`src/rtl/uart_pkg.sv`:
```
// Shared constants and types for the UART receiver: oversampling ratio,
// parity-mode encoding, receiver FSM states and the bit-vote helper.
package uart_pkg;

  localparam int OVERSAMPLE = 16;

  typedef enum logic [1:0] {
    PAR_NONE     = 2'b00,
    PAR_EVEN     = 2'b01,
    PAR_ODD      = 2'b10,
    PAR_NONE_ALT = 2'b11
  } parity_mode_e;

  typedef enum logic [2:0] {
    ST_IDLE,
    ST_START,
    ST_DATA,
    ST_PARITY,
    ST_STOP
  } rx_state_e;

  // 2-of-3 majority over the samples taken at ticks 7, 8 and 9 of a bit.
  function automatic logic vote3(input logic [2:0] s);
    return (s[0] & s[1]) | (s[0] & s[2]) | (s[1] & s[2]);
  endfunction

endpackage

```
`src/rtl/uart_rx_core_if.sv`:
```
// Valid/ready stream carrying the FIFO head word {frame_err, parity_err, data}.
interface uart_rx_core_if #(
  parameter int W = 10
);
  logic [W-1:0] data;
  logic         valid;
  logic         ready;

  modport master (output data, output valid, input  ready);
  modport slave  (input  data, input  valid, output ready);
endinterface

```
`src/rtl/uart_rx_fifo.sv`:
```
// Small synchronous FIFO for received words; reports a dropped push when full.
module uart_rx_fifo #(
  parameter int WIDTH = 10,
  parameter int DEPTH = 4
) (
  input  logic             clk_i,
  input  logic             rst_ni,
  input  logic             push_i,
  input  logic [WIDTH-1:0] wdata_i,
  output logic             drop_o,
  uart_rx_core_if.master   rd
);
  localparam int AW = $clog2(DEPTH);
  localparam logic [AW:0] FULL_CNT = DEPTH[AW:0];

  logic [WIDTH-1:0] mem [DEPTH];
  logic [AW-1:0]    wr_ptr;
  logic [AW-1:0]    rd_ptr;
  logic [AW:0]      count;
  logic             full;
  logic             pop;
  logic             wr_en;

  assign full     = (count == FULL_CNT);
  assign rd.valid = (count != '0);
  assign pop      = rd.valid & rd.ready;
  // A pop in the same cycle frees the slot, so a full FIFO can still accept.
  assign wr_en    = push_i & (~full | pop);
  assign drop_o   = push_i & full & ~pop;
  assign rd.data  = rd.valid ? mem[rd_ptr] : '0;

  // NOTE: storage is deliberately not reset; the valid-gated read covers the empty case.
  always_ff @(posedge clk_i) begin
    if (wr_en) mem[wr_ptr] <= wdata_i;
  end

  always_ff @(posedge clk_i or negedge rst_ni) begin
    if (!rst_ni) begin
      wr_ptr <= '0;
      rd_ptr <= '0;
      count  <= '0;
    end else begin
      if (wr_en) wr_ptr <= wr_ptr + 1'b1;
      if (pop)   rd_ptr <= rd_ptr + 1'b1;
      unique case ({wr_en, pop})
        2'b10:   count <= count + 1'b1;
        2'b01:   count <= count - 1'b1;
        default: ;
      endcase
    end
  end

endmodule

```
`src/rtl/uart_rx_core.sv`:
```
// 16x oversampling UART receiver: synchroniser, prescaler, frame FSM with
// majority voting, error/break detection and an output FIFO.
module uart_rx_core
  import uart_pkg::*;
#(
  parameter int DATA_BITS  = 8,
  parameter int FIFO_DEPTH = 4,
  parameter int DIV_WIDTH  = 16
) (
  input  logic                 clk_i,
  input  logic                 rst_ni,
  input  logic                 rx_i,
  input  logic [DIV_WIDTH-1:0] baud_div_i,
  input  logic [1:0]           parity_mode_i,
  input  logic                 two_stop_i,
  output logic [DATA_BITS-1:0] rx_data_o,
  output logic                 rx_valid_o,
  input  logic                 rx_ready_i,
  output logic                 frame_err_o,
  output logic                 parity_err_o,
  output logic                 overrun_o,
  output logic                 break_o,
  input  logic                 clear_err_i,
  output logic                 busy_o
);
  localparam int WORD_W = DATA_BITS + 2;
  localparam int TICK_W = $clog2(OVERSAMPLE);
  localparam int IDX_W  = $clog2(DATA_BITS);

  logic                 rx_meta, rx_sync, rx_prev;
  rx_state_e            state;
  logic [DIV_WIDTH-1:0] presc;
  logic [TICK_W-1:0]    tick_cnt;
  logic [1:0]           samples;
  logic [IDX_W-1:0]     bit_idx;
  logic [DATA_BITS-1:0] shreg;
  parity_mode_e         par_mode;
  logic                 two_stop_q, stop_idx;
  logic                 frame_err_q, parity_err_q, all_low;
  logic                 push_q, brk_set_q, busy_q;
  logic [WORD_W-1:0]    push_word;
  logic                 overrun_q, break_q, drop;
  logic                 tick, decide, vote, has_parity, exp_par, last_stop;

  assign tick       = (presc == baud_div_i);
  assign decide     = tick && (tick_cnt == TICK_W'(9));
  assign vote       = vote3({samples, rx_sync});
  assign has_parity = (par_mode == PAR_EVEN) || (par_mode == PAR_ODD);
  assign exp_par    = (^shreg) ^ (par_mode == PAR_ODD);
  assign last_stop  = ~two_stop_q | stop_idx;

  // NOTE: sequential state uses non-blocking assignments so every flop samples pre-edge values.
  always_ff @(posedge clk_i or negedge rst_ni) begin
    if (!rst_ni) begin
      rx_meta <= 1'b1;
      rx_sync <= 1'b1;
      rx_prev <= 1'b1;
    end else begin
      rx_meta <= rx_i;
      rx_sync <= rx_meta;
      rx_prev <= rx_sync;
    end
  end

  always_ff @(posedge clk_i or negedge rst_ni) begin
    if (!rst_ni) begin
      state        <= ST_IDLE;
      presc        <= '0;
      tick_cnt     <= '0;
      samples      <= '0;
      bit_idx      <= '0;
      shreg        <= '0;
      par_mode     <= PAR_NONE;
      two_stop_q   <= 1'b0;
      stop_idx     <= 1'b0;
      frame_err_q  <= 1'b0;
      parity_err_q <= 1'b0;
      all_low      <= 1'b0;
      push_q       <= 1'b0;
      brk_set_q    <= 1'b0;
      busy_q       <= 1'b0;
      push_word    <= '0;
    end else begin
      push_q    <= 1'b0;
      brk_set_q <= 1'b0;
      if (state == ST_IDLE) begin
        presc    <= '0;
        tick_cnt <= '0;
        if (rx_prev && !rx_sync) begin
          state      <= ST_START;
          busy_q     <= 1'b1;
          par_mode   <= parity_mode_e'(parity_mode_i);
          two_stop_q <= two_stop_i;
        end
      end else begin
        presc <= tick ? '0 : presc + 1'b1;
        if (tick) begin
          tick_cnt <= tick_cnt + 1'b1;
          if (tick_cnt == TICK_W'(7)) samples[1] <= rx_sync;
          if (tick_cnt == TICK_W'(8)) samples[0] <= rx_sync;
        end
        // Decisions land mid-bit; the tick counter keeps running to the next bit.
        if (decide) begin
          unique case (state)
            ST_START: begin
              if (vote) begin
                state  <= ST_IDLE;
                busy_q <= 1'b0;
              end else begin
                state        <= ST_DATA;
                bit_idx      <= '0;
                stop_idx     <= 1'b0;
                frame_err_q  <= 1'b0;
                parity_err_q <= 1'b0;
                all_low      <= 1'b1;
              end
            end
            ST_DATA: begin
              shreg   <= {vote, shreg[DATA_BITS-1:1]};
              all_low <= all_low & ~vote;
              if (bit_idx == IDX_W'(DATA_BITS - 1)) begin
                state <= has_parity ? ST_PARITY : ST_STOP;
              end else begin
                bit_idx <= bit_idx + 1'b1;
              end
            end
            ST_PARITY: begin
              parity_err_q <= (vote != exp_par);
              all_low      <= all_low & ~vote;
              state        <= ST_STOP;
            end
            ST_STOP: begin
              if (last_stop) begin
                push_q    <= 1'b1;
                push_word <= {frame_err_q | ~vote, parity_err_q, shreg};
                brk_set_q <= stop_idx ? all_low : (all_low & ~vote);
                state     <= ST_IDLE;
                busy_q    <= 1'b0;
              end else begin
                frame_err_q <= ~vote;
                all_low     <= all_low & ~vote;
                stop_idx    <= 1'b1;
              end
            end
            default: begin
              state  <= ST_IDLE;
              busy_q <= 1'b0;
            end
          endcase
        end
      end
    end
  end

  // Sticky flags: a same-cycle set beats clear_err_i.
  always_ff @(posedge clk_i or negedge rst_ni) begin
    if (!rst_ni) begin
      overrun_q <= 1'b0;
      break_q   <= 1'b0;
    end else begin
      if (drop)             overrun_q <= 1'b1;
      else if (clear_err_i) overrun_q <= 1'b0;
      if (brk_set_q)        break_q   <= 1'b1;
      else if (clear_err_i) break_q   <= 1'b0;
    end
  end

  uart_rx_core_if #(.W(WORD_W)) head_if ();

  uart_rx_fifo #(
    .WIDTH(WORD_W),
    .DEPTH(FIFO_DEPTH)
  ) u_fifo (
    .clk_i  (clk_i),
    .rst_ni (rst_ni),
    .push_i (push_q),
    .wdata_i(push_word),
    .drop_o (drop),
    .rd     (head_if.master)
  );

  assign head_if.ready = rx_ready_i;
  assign rx_valid_o    = head_if.valid;
  assign rx_data_o     = head_if.data[DATA_BITS-1:0];
  assign parity_err_o  = head_if.data[DATA_BITS];
  assign frame_err_o   = head_if.data[DATA_BITS+1];
  assign overrun_o     = overrun_q;
  assign break_o       = break_q;
  assign busy_o        = busy_q;

endmodule

```
`config.mk`:
```
export PLATFORM = ihp-sg13g2
export DESIGN_NAME = uart_rx_core
export DESIGN_NICKNAME = d
export VERILOG_FILES = /design/src/rtl/uart_pkg.sv /design/src/rtl/uart_rx_core_if.sv /design/src/rtl/uart_rx_fifo.sv /design/src/rtl/uart_rx_core.sv
export SDC_FILE = /design/constraint.sdc
export NUM_CORES = 1
export LEC_CHECK = 0
export BUFFER_PORTS_ARGS = -buffer_cell sg13g2_buf_1
export CORE_MARGIN = 20
export CORE_UTILIZATION = 50
export DETAILED_ROUTE_END_ITERATION = 6
export GPL_ROUTABILITY_DRIVEN = 0
export PLACE_DENSITY = 0.74
export SLEW_MARGIN = 10
export SYNTH_ARGS = -nofsm -noshare
export SYNTH_HDL_FRONTEND = slang
export SYNTH_SLANG_ARGS = --single-unit
```
`constraint.sdc`:
```
create_clock -name clk_i -period 2.89 [get_ports clk_i]
set_clock_uncertainty 0.15 [all_clocks]
set_input_delay 0.578 -clock clk_i [delete_from_list [all_inputs] [get_ports clk_i]]
set_output_delay 0.578 -clock clk_i [all_outputs]
set_load 0.02 [all_outputs]
```
==> impl_metrics.csv, run 1 <==
group,metric,value,unit
logic_synthesis,yosysMostFrequentCell,"dfrbpq_1",
clocking,ctsHoldBuffers,0,
floorplanning,core_area,18100,um^2
run_status,status,"complete, but fails checks",
logic_synthesis,syn_inst,438,
logic_synthesis,yosys.area.top_type,"dfrbpq_1",
route,drt_iter0_drc,192,
logic_synthesis,syn_area_per_cell,21.50,um^2
timing,rsz0062_at_grt,"false",
clocking,root_buffer,"buf_4",
placement,place_hpwl,9946,um
placement,placed_area,9861,um^2
timing,fmax,0.4797,GHz
grt,grt_pass1_wl,21690,um
route,firstDrtPassIters,4,
timing,worst_pin_slew,0.3339,ns
setup_path,worst-setup-path-type,"reg2out",
timing,drv_slew,0,
clocking,cts_tree,"built",
clocking,cts_resized,0,
setup_path,crit_path_end_kind,"primary output",
power_and_ir_drop,peakVddDrop,2.097,mV
logic_synthesis,yosysUniqueCellTypes,32,
clocking,clock_latency,0.33,ns
worst_hold_path,hold_path.class,"reg2reg",
route,drc,0,
clocking,numCtsBuffers,17,
route,avgRoutedWirePerCell,24.76,um
setup_path,start_kind,"register",
logic_synthesis,synth_top_cell_area_share,0.5618,
clocking,cts_setup_buffers,0,
clocking,htree_num_levels,4,
setup_path,crit_required,2.16,ns
setup_path,crit_fanout,8,
final_layout,syn2layout_area_growth,9.092,%
grt,grtUsageTotal,0.05955,
power_and_ir_drop,switchingPower,0.4437,mW
route,ant_nets,0,
logic_synthesis,syn_area,9419,um^2
final_layout,num_antenna_cells,0,
power_and_ir_drop,intPower,2.609,mW
setup_path,crit_chain,"buf_2 -> mux4_1 -> nor2b_1 -> buf_1",
grt,overflow,0,
floorplanning,die_h,177.3,um
placement,dpl.cell_count,513,
floorplanning,start_util,0.5204,
route,vias_per_cell,5.916,
power_and_ir_drop,p_leak,547.8,nW
timing,hold_viol,0,
final_layout,nets,556,
final_layout,fill_cells,906,
power_and_ir_drop,combPwrFrac,0.068,
route,vias,3159,
floorplanning,die_x,177.3,um
route,wl,13220,um
grt,antenna_found_initial,0,
final_layout,final_cells,534,
floorplanning,placementRows,35,
setup_path,cpMaxStageDelayCell,"mux4_1",
clocking,clkSlewWorstSetupHoldPaths,0.04,ns
logic_synthesis,synth_area_leaders,"dfrbpq_1, mux2_1, mux4_1, xor2_1, xnor2_1",
power_and_ir_drop,pwr-share-clk,0.251,
logic_synthesis,yosys_most_used_dff,"dfrbpq_1",
final_layout,fin_area,10270,um^2
clocking,cts_buffer_depth,2,
power_and_ir_drop,seq_power_share,0.682,
run_status,violations,"max-fanout violations",
power_and_ir_drop,netSwitchingFraction,0.1453,
clocking,clock_sinks,108,
placement,portBuffers,37,
logic_synthesis,netlist_top_cells_count,"dfrbpq_1, mux2_1, nor2_1, xor2_1, xnor2_1",
timing,setup_viol,0,
timing,setup_tns,0,ns
logic_synthesis,yosys_warnings,1,
setup_path,critPathMaxStageDelay,0.29,ns
floorplanning,die-area,31420,um^2
floorplanning,pin_count,38,
floorplanning,tap_cells,0,
power_and_ir_drop,power_density,297.1,nW/um^2
timing,fin_crit_sh,0.7213,
timing,max_slew_margin,0.8668,
logic_synthesis,synth_seq_cells,108,
timing,finalCriticalPeriod,2.085,ns
setup_path,critPathArrivalTime,1.36,ns
grt,grt_max_degree,17,
logic_synthesis,ys_seq_area_frac,0.5618,
grt,grt_pass1_vias,3490,
run,drv_cap,0,
final_layout,drive_above_1_share,0.04307,
timing,drv_fanout,1,
[power groups by stage]
stage | logic [mW] | registers, mW | clock network [mW]
4_1_cts | 0.208 | 2.08 | 0.781
3_3_place_gp | 0.204 | 2.10 | 0
5_1_grt | 0.219 | 2.08 | 0.832
3_5_place_dp | 0.207 | 2.10 | 0
6_report | 0.207 | 2.08 | 0.766
2_1_floorplan | 0.192 | 2.09 | 0
[cell usage in the layout (no fill, tap or decap), types with 4 or more instances in the layout]
cell type  instances
a22oi_1            4
nand3_1           13
nand2b_1           9
or2_1              5
buf_1             62
mux2_1            64
xor2_1            26
a21oi_1            8
dfrbpq_1         108
nor2_1            39
nand2_1           18
nor4_1             7
tiehi             40
nor2b_1           16
o21ai_1           19
nand4_1            5
xnor2_1           23
mux4_1            10
nor3_1             7
buf_8             16
inv_1             19
[final timing paths]
path,from,endpoint,slack [ns],cells past startpoint
min in group asynchronous,rst_ni,bit_idx[2],0.44,1
max in group asynchronous,rst_ni,presc[11],1.52,4
max,u_fifo.rd_ptr[0],rx_data_o[0],0.81,4
max reg2reg,presc[11],presc[15],1.06,8
min,rx_meta,rx_sync,0.05,0
min reg2reg,rx_meta,rx_sync,0.05,0
[layout make-up]
class	count	area, um^2	share of cell area
inverter	15	81.65	0.007946
multi-input combinational	287	3739	0.3639
tie	40	290.3	0.02825
sequential	108	5291	0.5149
clock buffer	17	391.9	0.03814
timing repair buffer	63	459.0	0.04468
clock inverter	4	21.77	0.002119
[flip-flops by register name (all words and copies together), names as in the netlist, 2 cells and up]
register,count
u_fifo.rd_ptr,2
tick_cnt,4
state,3
push_word,10
presc,16
u_fifo.count,3
u_fifo.wr_ptr,2
par_mode,2
bit_idx,3
samples,2
u_fifo.mem,40
shreg,8
[kinds of logic after synthesis]
kind of cell    Yosys count  share of synthesized area
other cells               1                  0.0007706
flops                   108                     0.5618
simple gates            129                     0.1216
compound gates           35                    0.03620
mux                      74                     0.1637
buf+inv                  42                    0.04046
xor+xnor                 49                    0.07552
[layer usage]
| metal | up-vias | routed length [um] | GRT usage | share of wire |
|---|---|---|---|---|
| Metal3 | 40 | 5557 | 0.09234 | 0.42 |
| Metal1 | 1737 | - | - | - |
| Metal2 | 1382 | 7523 | 0.1529 | 0.57 |
| Metal5 | - | 0 | 0 | 0 |
| Metal4 | 0 | 141 | 0 | 0.011 |
[critical path: cells and delay by family, from the launching register on]
kind	cells	cell delay, ns
buffers and inverters	2	0.39
muxes	1	0.29
DFF	1	0.28
and+or+nand+nor	1	0.08
[stage by stage]
step	hold WS [ns]	util	total power, mW	setup WS [ns]
2_1_floorplan	0.03358	-	2.279	1.029
3_3_place_gp	0.03854	0.5449	2.307	0.6397
3_5_place_dp	0.03880	0.5449	2.312	0.6419
4_1_cts	0.04905	0.5677	3.071	0.7472
5_1_grt	0.05537	0.5677	3.135	0.6613
6_report	0.04688	0.5677	3.053	0.8054
Power figures use the tool's default switching activity.
==> run 2: changes to the inputs <==
Settings changed: PLACE_DENSITY 0.74 to 0.77.
Clock period 2.89 ns to 1.7 ns, I/O delays scaled along.
==> impl_metrics.csv, run 2 (synthesis gave the netlist of run 1 again) <==
group,metric,value,unit
final_layout,multi_input_area,3790,um^2
grt,grtUsageTotal,0.06132,
final_layout,ff_latch_area,5298,um^2
final_layout,final_cell_mix,"dfrbpq_1, buf_1, mux2_1",
timing,max_slew_margin,0.8878,
power_and_ir_drop,combPwrFrac,0.076,
grt,overflow,0,
floorplanning,die_x,177.3,um
route,avgRoutedWirePerCell,24.51,um
clocking,clock_latency,0.34,ns
run_status,violations,"max-fanout violations",
floorplanning,placementRows,35,
power_and_ir_drop,power_density,495.3,nW/um^2
placement,dpl.cell_count,530,
floorplanning,start_util,0.5204,
worst_hold_path,min_to,"par_mode[1]",
setup_path,rr_endpoint,"push_word[5]",
clocking,htree_num_levels,4,
grt,grt_pass1_vias,3550,
setup_path,critPathArrivalTime,1.71,ns
final_layout,regMostFlops,"u_fifo.mem",
final_layout,largest_register_ffs,40,
final_layout,fin_util,0.5857,
route,drc,0,
clocking,cts_tree,"built",
worst_hold_path,hold_depth,2,
power_and_ir_drop,intPower,4.460,mW
final_layout,syn2layout_area_growth,12.54,%
worst_hold_path,hp-start,"parity_mode_i[1]",
floorplanning,die_h,177.3,um
final_layout,nets,577,
final_layout,drive_above_1_share,0.08468,
clocking,cts_buffer_depth,2,
clocking,clkSlewWorstSetupHoldPaths,0.04,ns
power_and_ir_drop,switchingPower,0.7894,mW
clocking,root_buffer,"buf_4",
setup_path,r2r_cells,8,
timing,rsz0062_at_grt,"true",
setup_path,critPathMaxStageDelay,0.21,ns
final_layout,fill_cells,916,
power_and_ir_drop,seq_power_share,0.674,
run,drv_cap,0,
setup_path,crit_path_end_kind,"register",
timing,drv_fanout,1,
setup_path,crit_fanout,8,
timing,hold_ws,0.04411,ns
setup_path,crit_chain,"xor2_1 -> nor4_2 -> nand4_1 -> or2_1 -> buf_1 -> nor2_2 -> buf_8 -> mux2_1",
final_layout,reg_top3,"u_fifo.mem: 40 flops, presc: 16 flops, push_word: 10 flops",
floorplanning,pin_count,38,
route,ant_nets,0,
timing,fmax,0.6078,GHz
clocking,clock_sinks,108,
power_and_ir_drop,peakVddDrop,8.842,mV
timing,timing.final.ws_setup,0.05466,ns
route,wl,13600,um
worst_hold_path,hold_path.class,"in2reg",
setup_path,r2r-start,"presc[10]",
timing,worst_pin_slew,0.2813,ns
placement,portBuffers,37,
timing,fin_crit_sh,0.9678,
final_layout,num_antenna_cells,0,
setup_path,cpMaxStageDelayCell,"dfrbpq_1",
floorplanning,die-area,31420,um^2
final_layout,final_common_cell,"dfrbpq_1",
timing,hold_viol,0,
setup_path,start_kind,"register",
power_and_ir_drop,netSwitchingFraction,0.1503,
setup_path,r2r_slack,0.05,ns
power_and_ir_drop,power.total,5.250,mW
setup_path,crit_required,1.77,ns
clocking,numCtsBuffers,17,
route,vias,3330,
route,drt_iter0_drc,106,
setup_path,worst-setup-path-type,"reg2reg",
floorplanning,tap_cells,0,
final_layout,final_cells,555,
grt,antenna_found_initial,0,
placement,dpl_worst_slack,-0.2010,ns
grt,grt_pass1_wl,22240,um
timing,drv_slew,0,
route,vias_per_cell,6.000,
timing,finalCriticalPeriod,1.645,ns
run_status,status,"complete, but fails checks",
power_and_ir_drop,p_leak,527.2,nW
power_and_ir_drop,pwr-share-clk,0.251,
timing,setup_viol,0,
floorplanning,core_area,18100,um^2
grt,grt_max_degree,17,
placement,place_hpwl,10440,um
route,firstDrtPassIters,4,
-- run 2: cell count changes in the layout (fill, tap and decap cells not counted) --
cell	previous run	this run
buf_8	16	21
buf_4	1	2
buf_2	1	10
buf_1	62	67
nor4_1	7	3
nor4_2	1	5
nor3_1	7	6
dfrbpq_2	0	4
dlygate4sd3_1	0	1
nor3_2	2	3
dfrbpq_1	108	104
-- run 2: worst max path at each step --
| stage | from | end | cells after the start |
|---|---|---|---|
| 2_1_floorplan | baud_div_i[3] | push_word[2] | 9 |
| 3_5_place_dp | baud_div_i[14] | stop_idx | 9 |
| 4_1_cts | u_fifo.rd_ptr[0] | parity_err_o | 4 |
| 6_report | presc[10] | push_word[5] | 8 |
| 3_3_place_gp | baud_div_i[11] | brk_set_q | 8 |
| 5_1_grt | presc[14] | push_word[0] | 8 |
-- run 2: repair_timing --
item,in CTS,in global routing
gates resized for setup,4,7
setup buffers,0,3
pin swaps,1,2
hold buffers,1,0
endpoints found under the hold margin,1,0
setup endpoints to repair,12,27
-- run 2: metal layers --
| layer | wire length, um | global-route usage | up-vias |
|---|---|---|---|
| Metal3 | 5901 | 0.09668 | 54 |
| Metal5 | 0 | 0 | - |
| Metal1 | - | - | 1785 |
| Metal4 | 173 | 0 | 0 |
| Metal2 | 7527 | 0.1554 | 1491 |
-- run 2: final cells by class --
type / instances / share of cell area
Sequential cell: 108 / 0.4998
Clock inverter: 4 / 0.002054
Inverter: 15 / 0.007703
Multi-Input combinational cell: 287 / 0.3576
Clock buffer: 17 / 0.03697
Timing Repair Buffer: 84 / 0.06847
Tie cell: 40 / 0.02739
-- run 2: power by group through the flow --
stage	logic, mW	registers (mW)	clock network [mW]
2_1_floorplan	0.327	3.55	0
3_3_place_gp	0.364	3.58	0
3_5_place_dp	0.371	3.58	0
4_1_cts	0.373	3.55	1.36
5_1_grt	0.422	3.54	1.44
6_report	0.397	3.54	1.32
-- run 2: worst max-delay path: cells and delay by family (launching register included) --
family | cells | cell delay (ns)
buf+inv | 2 | 0.21
xor+xnor | 1 | 0.13
flops | 1 | 0.21
simple gates | 4 | 0.67
mux | 1 | 0.16
-- run 2: per-stage QoR --
stage               setup TNS, ns  area, um^2
floorplan                       0        9702
global placement           -3.590       10090
detailed placement         -5.474       10090
CTS                             0       10540
global route                    0       10600
finish                          0       10600
==> run 3: changes to the inputs <==
Settings changed: CORE_ASPECT_RATIO set to 0.8.
==> impl_metrics.csv, run 3 (synthesis gave the netlist of run 1 again) <==
group,metric,value,unit
run_status,status,"complete, but fails checks",
run_status,violations,"max-fanout violations",
worst_hold_path,hold_depth,0,
clocking,htree_num_levels,4,
floorplanning,die_x,193.5,um
timing,finalCriticalPeriod,1.657,ns
clocking,cts_buffer_depth,2,
route,wl_metal2,7781,um
final_layout,reg_top3,"u_fifo.mem: 40 flops, presc: 16 flops, push_word: 10 flops",
setup_path,crit_fanout,8,
setup_path,crit_chain,"xor2_1 -> nor4_1 -> nand4_1 -> buf_2 -> or2_2 -> nand2b_2 -> mux2_1",
timing,worst_pin_slew,0.3586,ns
setup_path,cpMaxStageDelayCell,"nand2b_2",
timing,drv_slew,0,
final_layout,largest_register_ffs,40,
route,drt_iter0_drc,174,
power_and_ir_drop,peakVddDrop,9.179,mV
route,vias,3331,
power_and_ir_drop,power_density,553.0,nW/um^2
final_layout,final_cell_mix,"dfrbpq_1, mux2_1, buf_1",
setup_path,crit_required,1.73,ns
grt,grtUsageTotal,0.06298,
floorplanning,die-area,31490,um^2
clocking,clkSlewWorstSetupHoldPaths,0.03,ns
placement,place_hpwl,10670,um
grt,overflow,0,
power_and_ir_drop,switchingPower,0.8849,mW
floorplanning,pin_count,38,
floorplanning,core_area,17940,um^2
final_layout,syn2layout_area_growth,16.03,%
clocking,cts_tree,"built",
grt,grt_pass1_vias,3525,
clocking,root_buffer,"buf_8",
timing,fmax,0.6035,GHz
final_layout,fin_area,10930,um^2
placement,portBuffers,37,
timing,max_slew_margin,0.8570,
setup_path,crit_start,"presc[3]",
grt,antenna_found_initial,0,
route,wl,14150,um
timing,drv_fanout,1,
worst_hold_path,min_to,"rx_sync",
power_and_ir_drop,netSwitchingFraction,0.1464,
grt,grt_pass1_wl,22520,um
setup_path,critPathArrivalTime,1.68,ns
clocking,clock_latency,0.30,ns
final_layout,drive_above_1_share,0.08893,
route,wl_metal3,6074,um
route,ant_nets,0,
setup_path,start_kind,"register",
floorplanning,placementRows,31,
setup_path,r2r_cells,7,
route,metal4_length,289,um
clocking,clock_sinks,108,
setup_path,crit_path_end_kind,"register",
timing,setup_viol,0,
setup_path,r2r_slack,0.04,ns
worst_hold_path,hold_path.class,"reg2reg",
setup_path,crit_buf_inv,1,
timing,fin_crit_sh,0.9747,
route,firstDrtPassIters,4,
final_layout,nets,573,
placement,placed_area,10060,um^2
power_and_ir_drop,seq_power_share,0.587,
floorplanning,start_util,0.5249,
floorplanning,die_h,162.8,um
grt,grt_max_degree,17,
run,drv_cap,0,
final_layout,regMostFlops,"u_fifo.mem",
final_layout,fin_util,0.6091,
setup_path,path_delay_family,"simple AND/OR/NAND/NOR gates",
power_and_ir_drop,combPwrFrac,0.062,
final_layout,num_antenna_cells,0,
route,avgRoutedWirePerCell,25.67,um
worst_hold_path,hp-start,"rx_meta",
power_and_ir_drop,intPower,5.157,mW
floorplanning,tap_cells,0,
power_and_ir_drop,p_leak,518.2,nW
power_and_ir_drop,pwr-share-clk,0.351,
route,drc,0,
final_layout,fill_cells,831,
setup_path,critPathMaxStageDelay,0.23,ns
setup_path,r2r-start,"presc[3]",
route,vias_per_cell,6.045,
final_layout,final_common_cell,"dfrbpq_1",
setup_path,worst-setup-path-type,"reg2reg",
timing,hold_viol,0,
clocking,numCtsBuffers,17,
setup_path,rr_endpoint,"shreg[0]",
==> run 3: layout make-up <==
cell class	instances	area, um^2	area share
Clock buffer	17	749.3	0.06857
Sequential cell	108	5300	0.4850
Tie cell	40	290.3	0.02656
Clock inverter	4	21.77	0.001992
Timing Repair Buffer	80	704.0	0.06442
Multi-Input combinational cell	287	3781	0.3460
Inverter	15	81.65	0.007471
==> run 3: per-stage QoR <==
stage / total power [mW] / setup TNS (ns) / hold slack, ns / setup WS [ns] / cells
after CTS: 6.072 / 0 / 0.04708 / 0.001090 / 550
after detailed placement: 3.945 / -3.602 / 0.03866 / -0.1935 / 527
after floorplan: 3.874 / 0 / 0.03358 / 0.07692 / 477
after global placement: 3.940 / -1.721 / 0.03788 / -0.08342 / 527
final: 6.043 / 0 / 0.04648 / 0.04300 / 551
after global routing: 6.177 / -0.06298 / 0.04834 / -0.01738 / 551
==> run 3: repair_timing <==
action	CTS	global route
pin swaps	1	4
setup buffers	1	1
gates resized for setup	2	12
setup endpoints to repair	11	37
hold endpoints to repair	1	0
hold buffers	1	0
==> run 3: power groups by stage <==
| stage | logic (mW) | registers, mW | clock network [mW] |
|---|---|---|---|
| final | 0.377 | 3.55 | 2.12 |
| after global routing | 0.397 | 3.55 | 2.23 |
| after CTS | 0.376 | 3.54 | 2.15 |
| after detailed placement | 0.372 | 3.57 | 0 |
| after global placement | 0.368 | 3.57 | 0 |
| after floorplan | 0.327 | 3.55 | 0 |
==> run 3: layer usage <==
layer	share of wire	GRT usage
Metal2	0.55	0.1621
Metal3	0.43	0.09691
Metal4	0.020	0
Metal5	0	0
==> run 3: worst max-delay path by stage <==
| stage | to | slack [ns] | cells after the start |
|---|---|---|---|
| 2_1_floorplan | push_word[2] | 0.08 | 9 |
| 3_3_place_gp | state[2] | -0.08 | 9 |
| 3_5_place_dp | all_low | -0.19 | 9 |
| 4_1_cts | rx_data_o[3] | 0.001 | 4 |
| 5_1_grt | all_low | -0.02 | 9 |
| 6_report | shreg[0] | 0.04 | 7 |
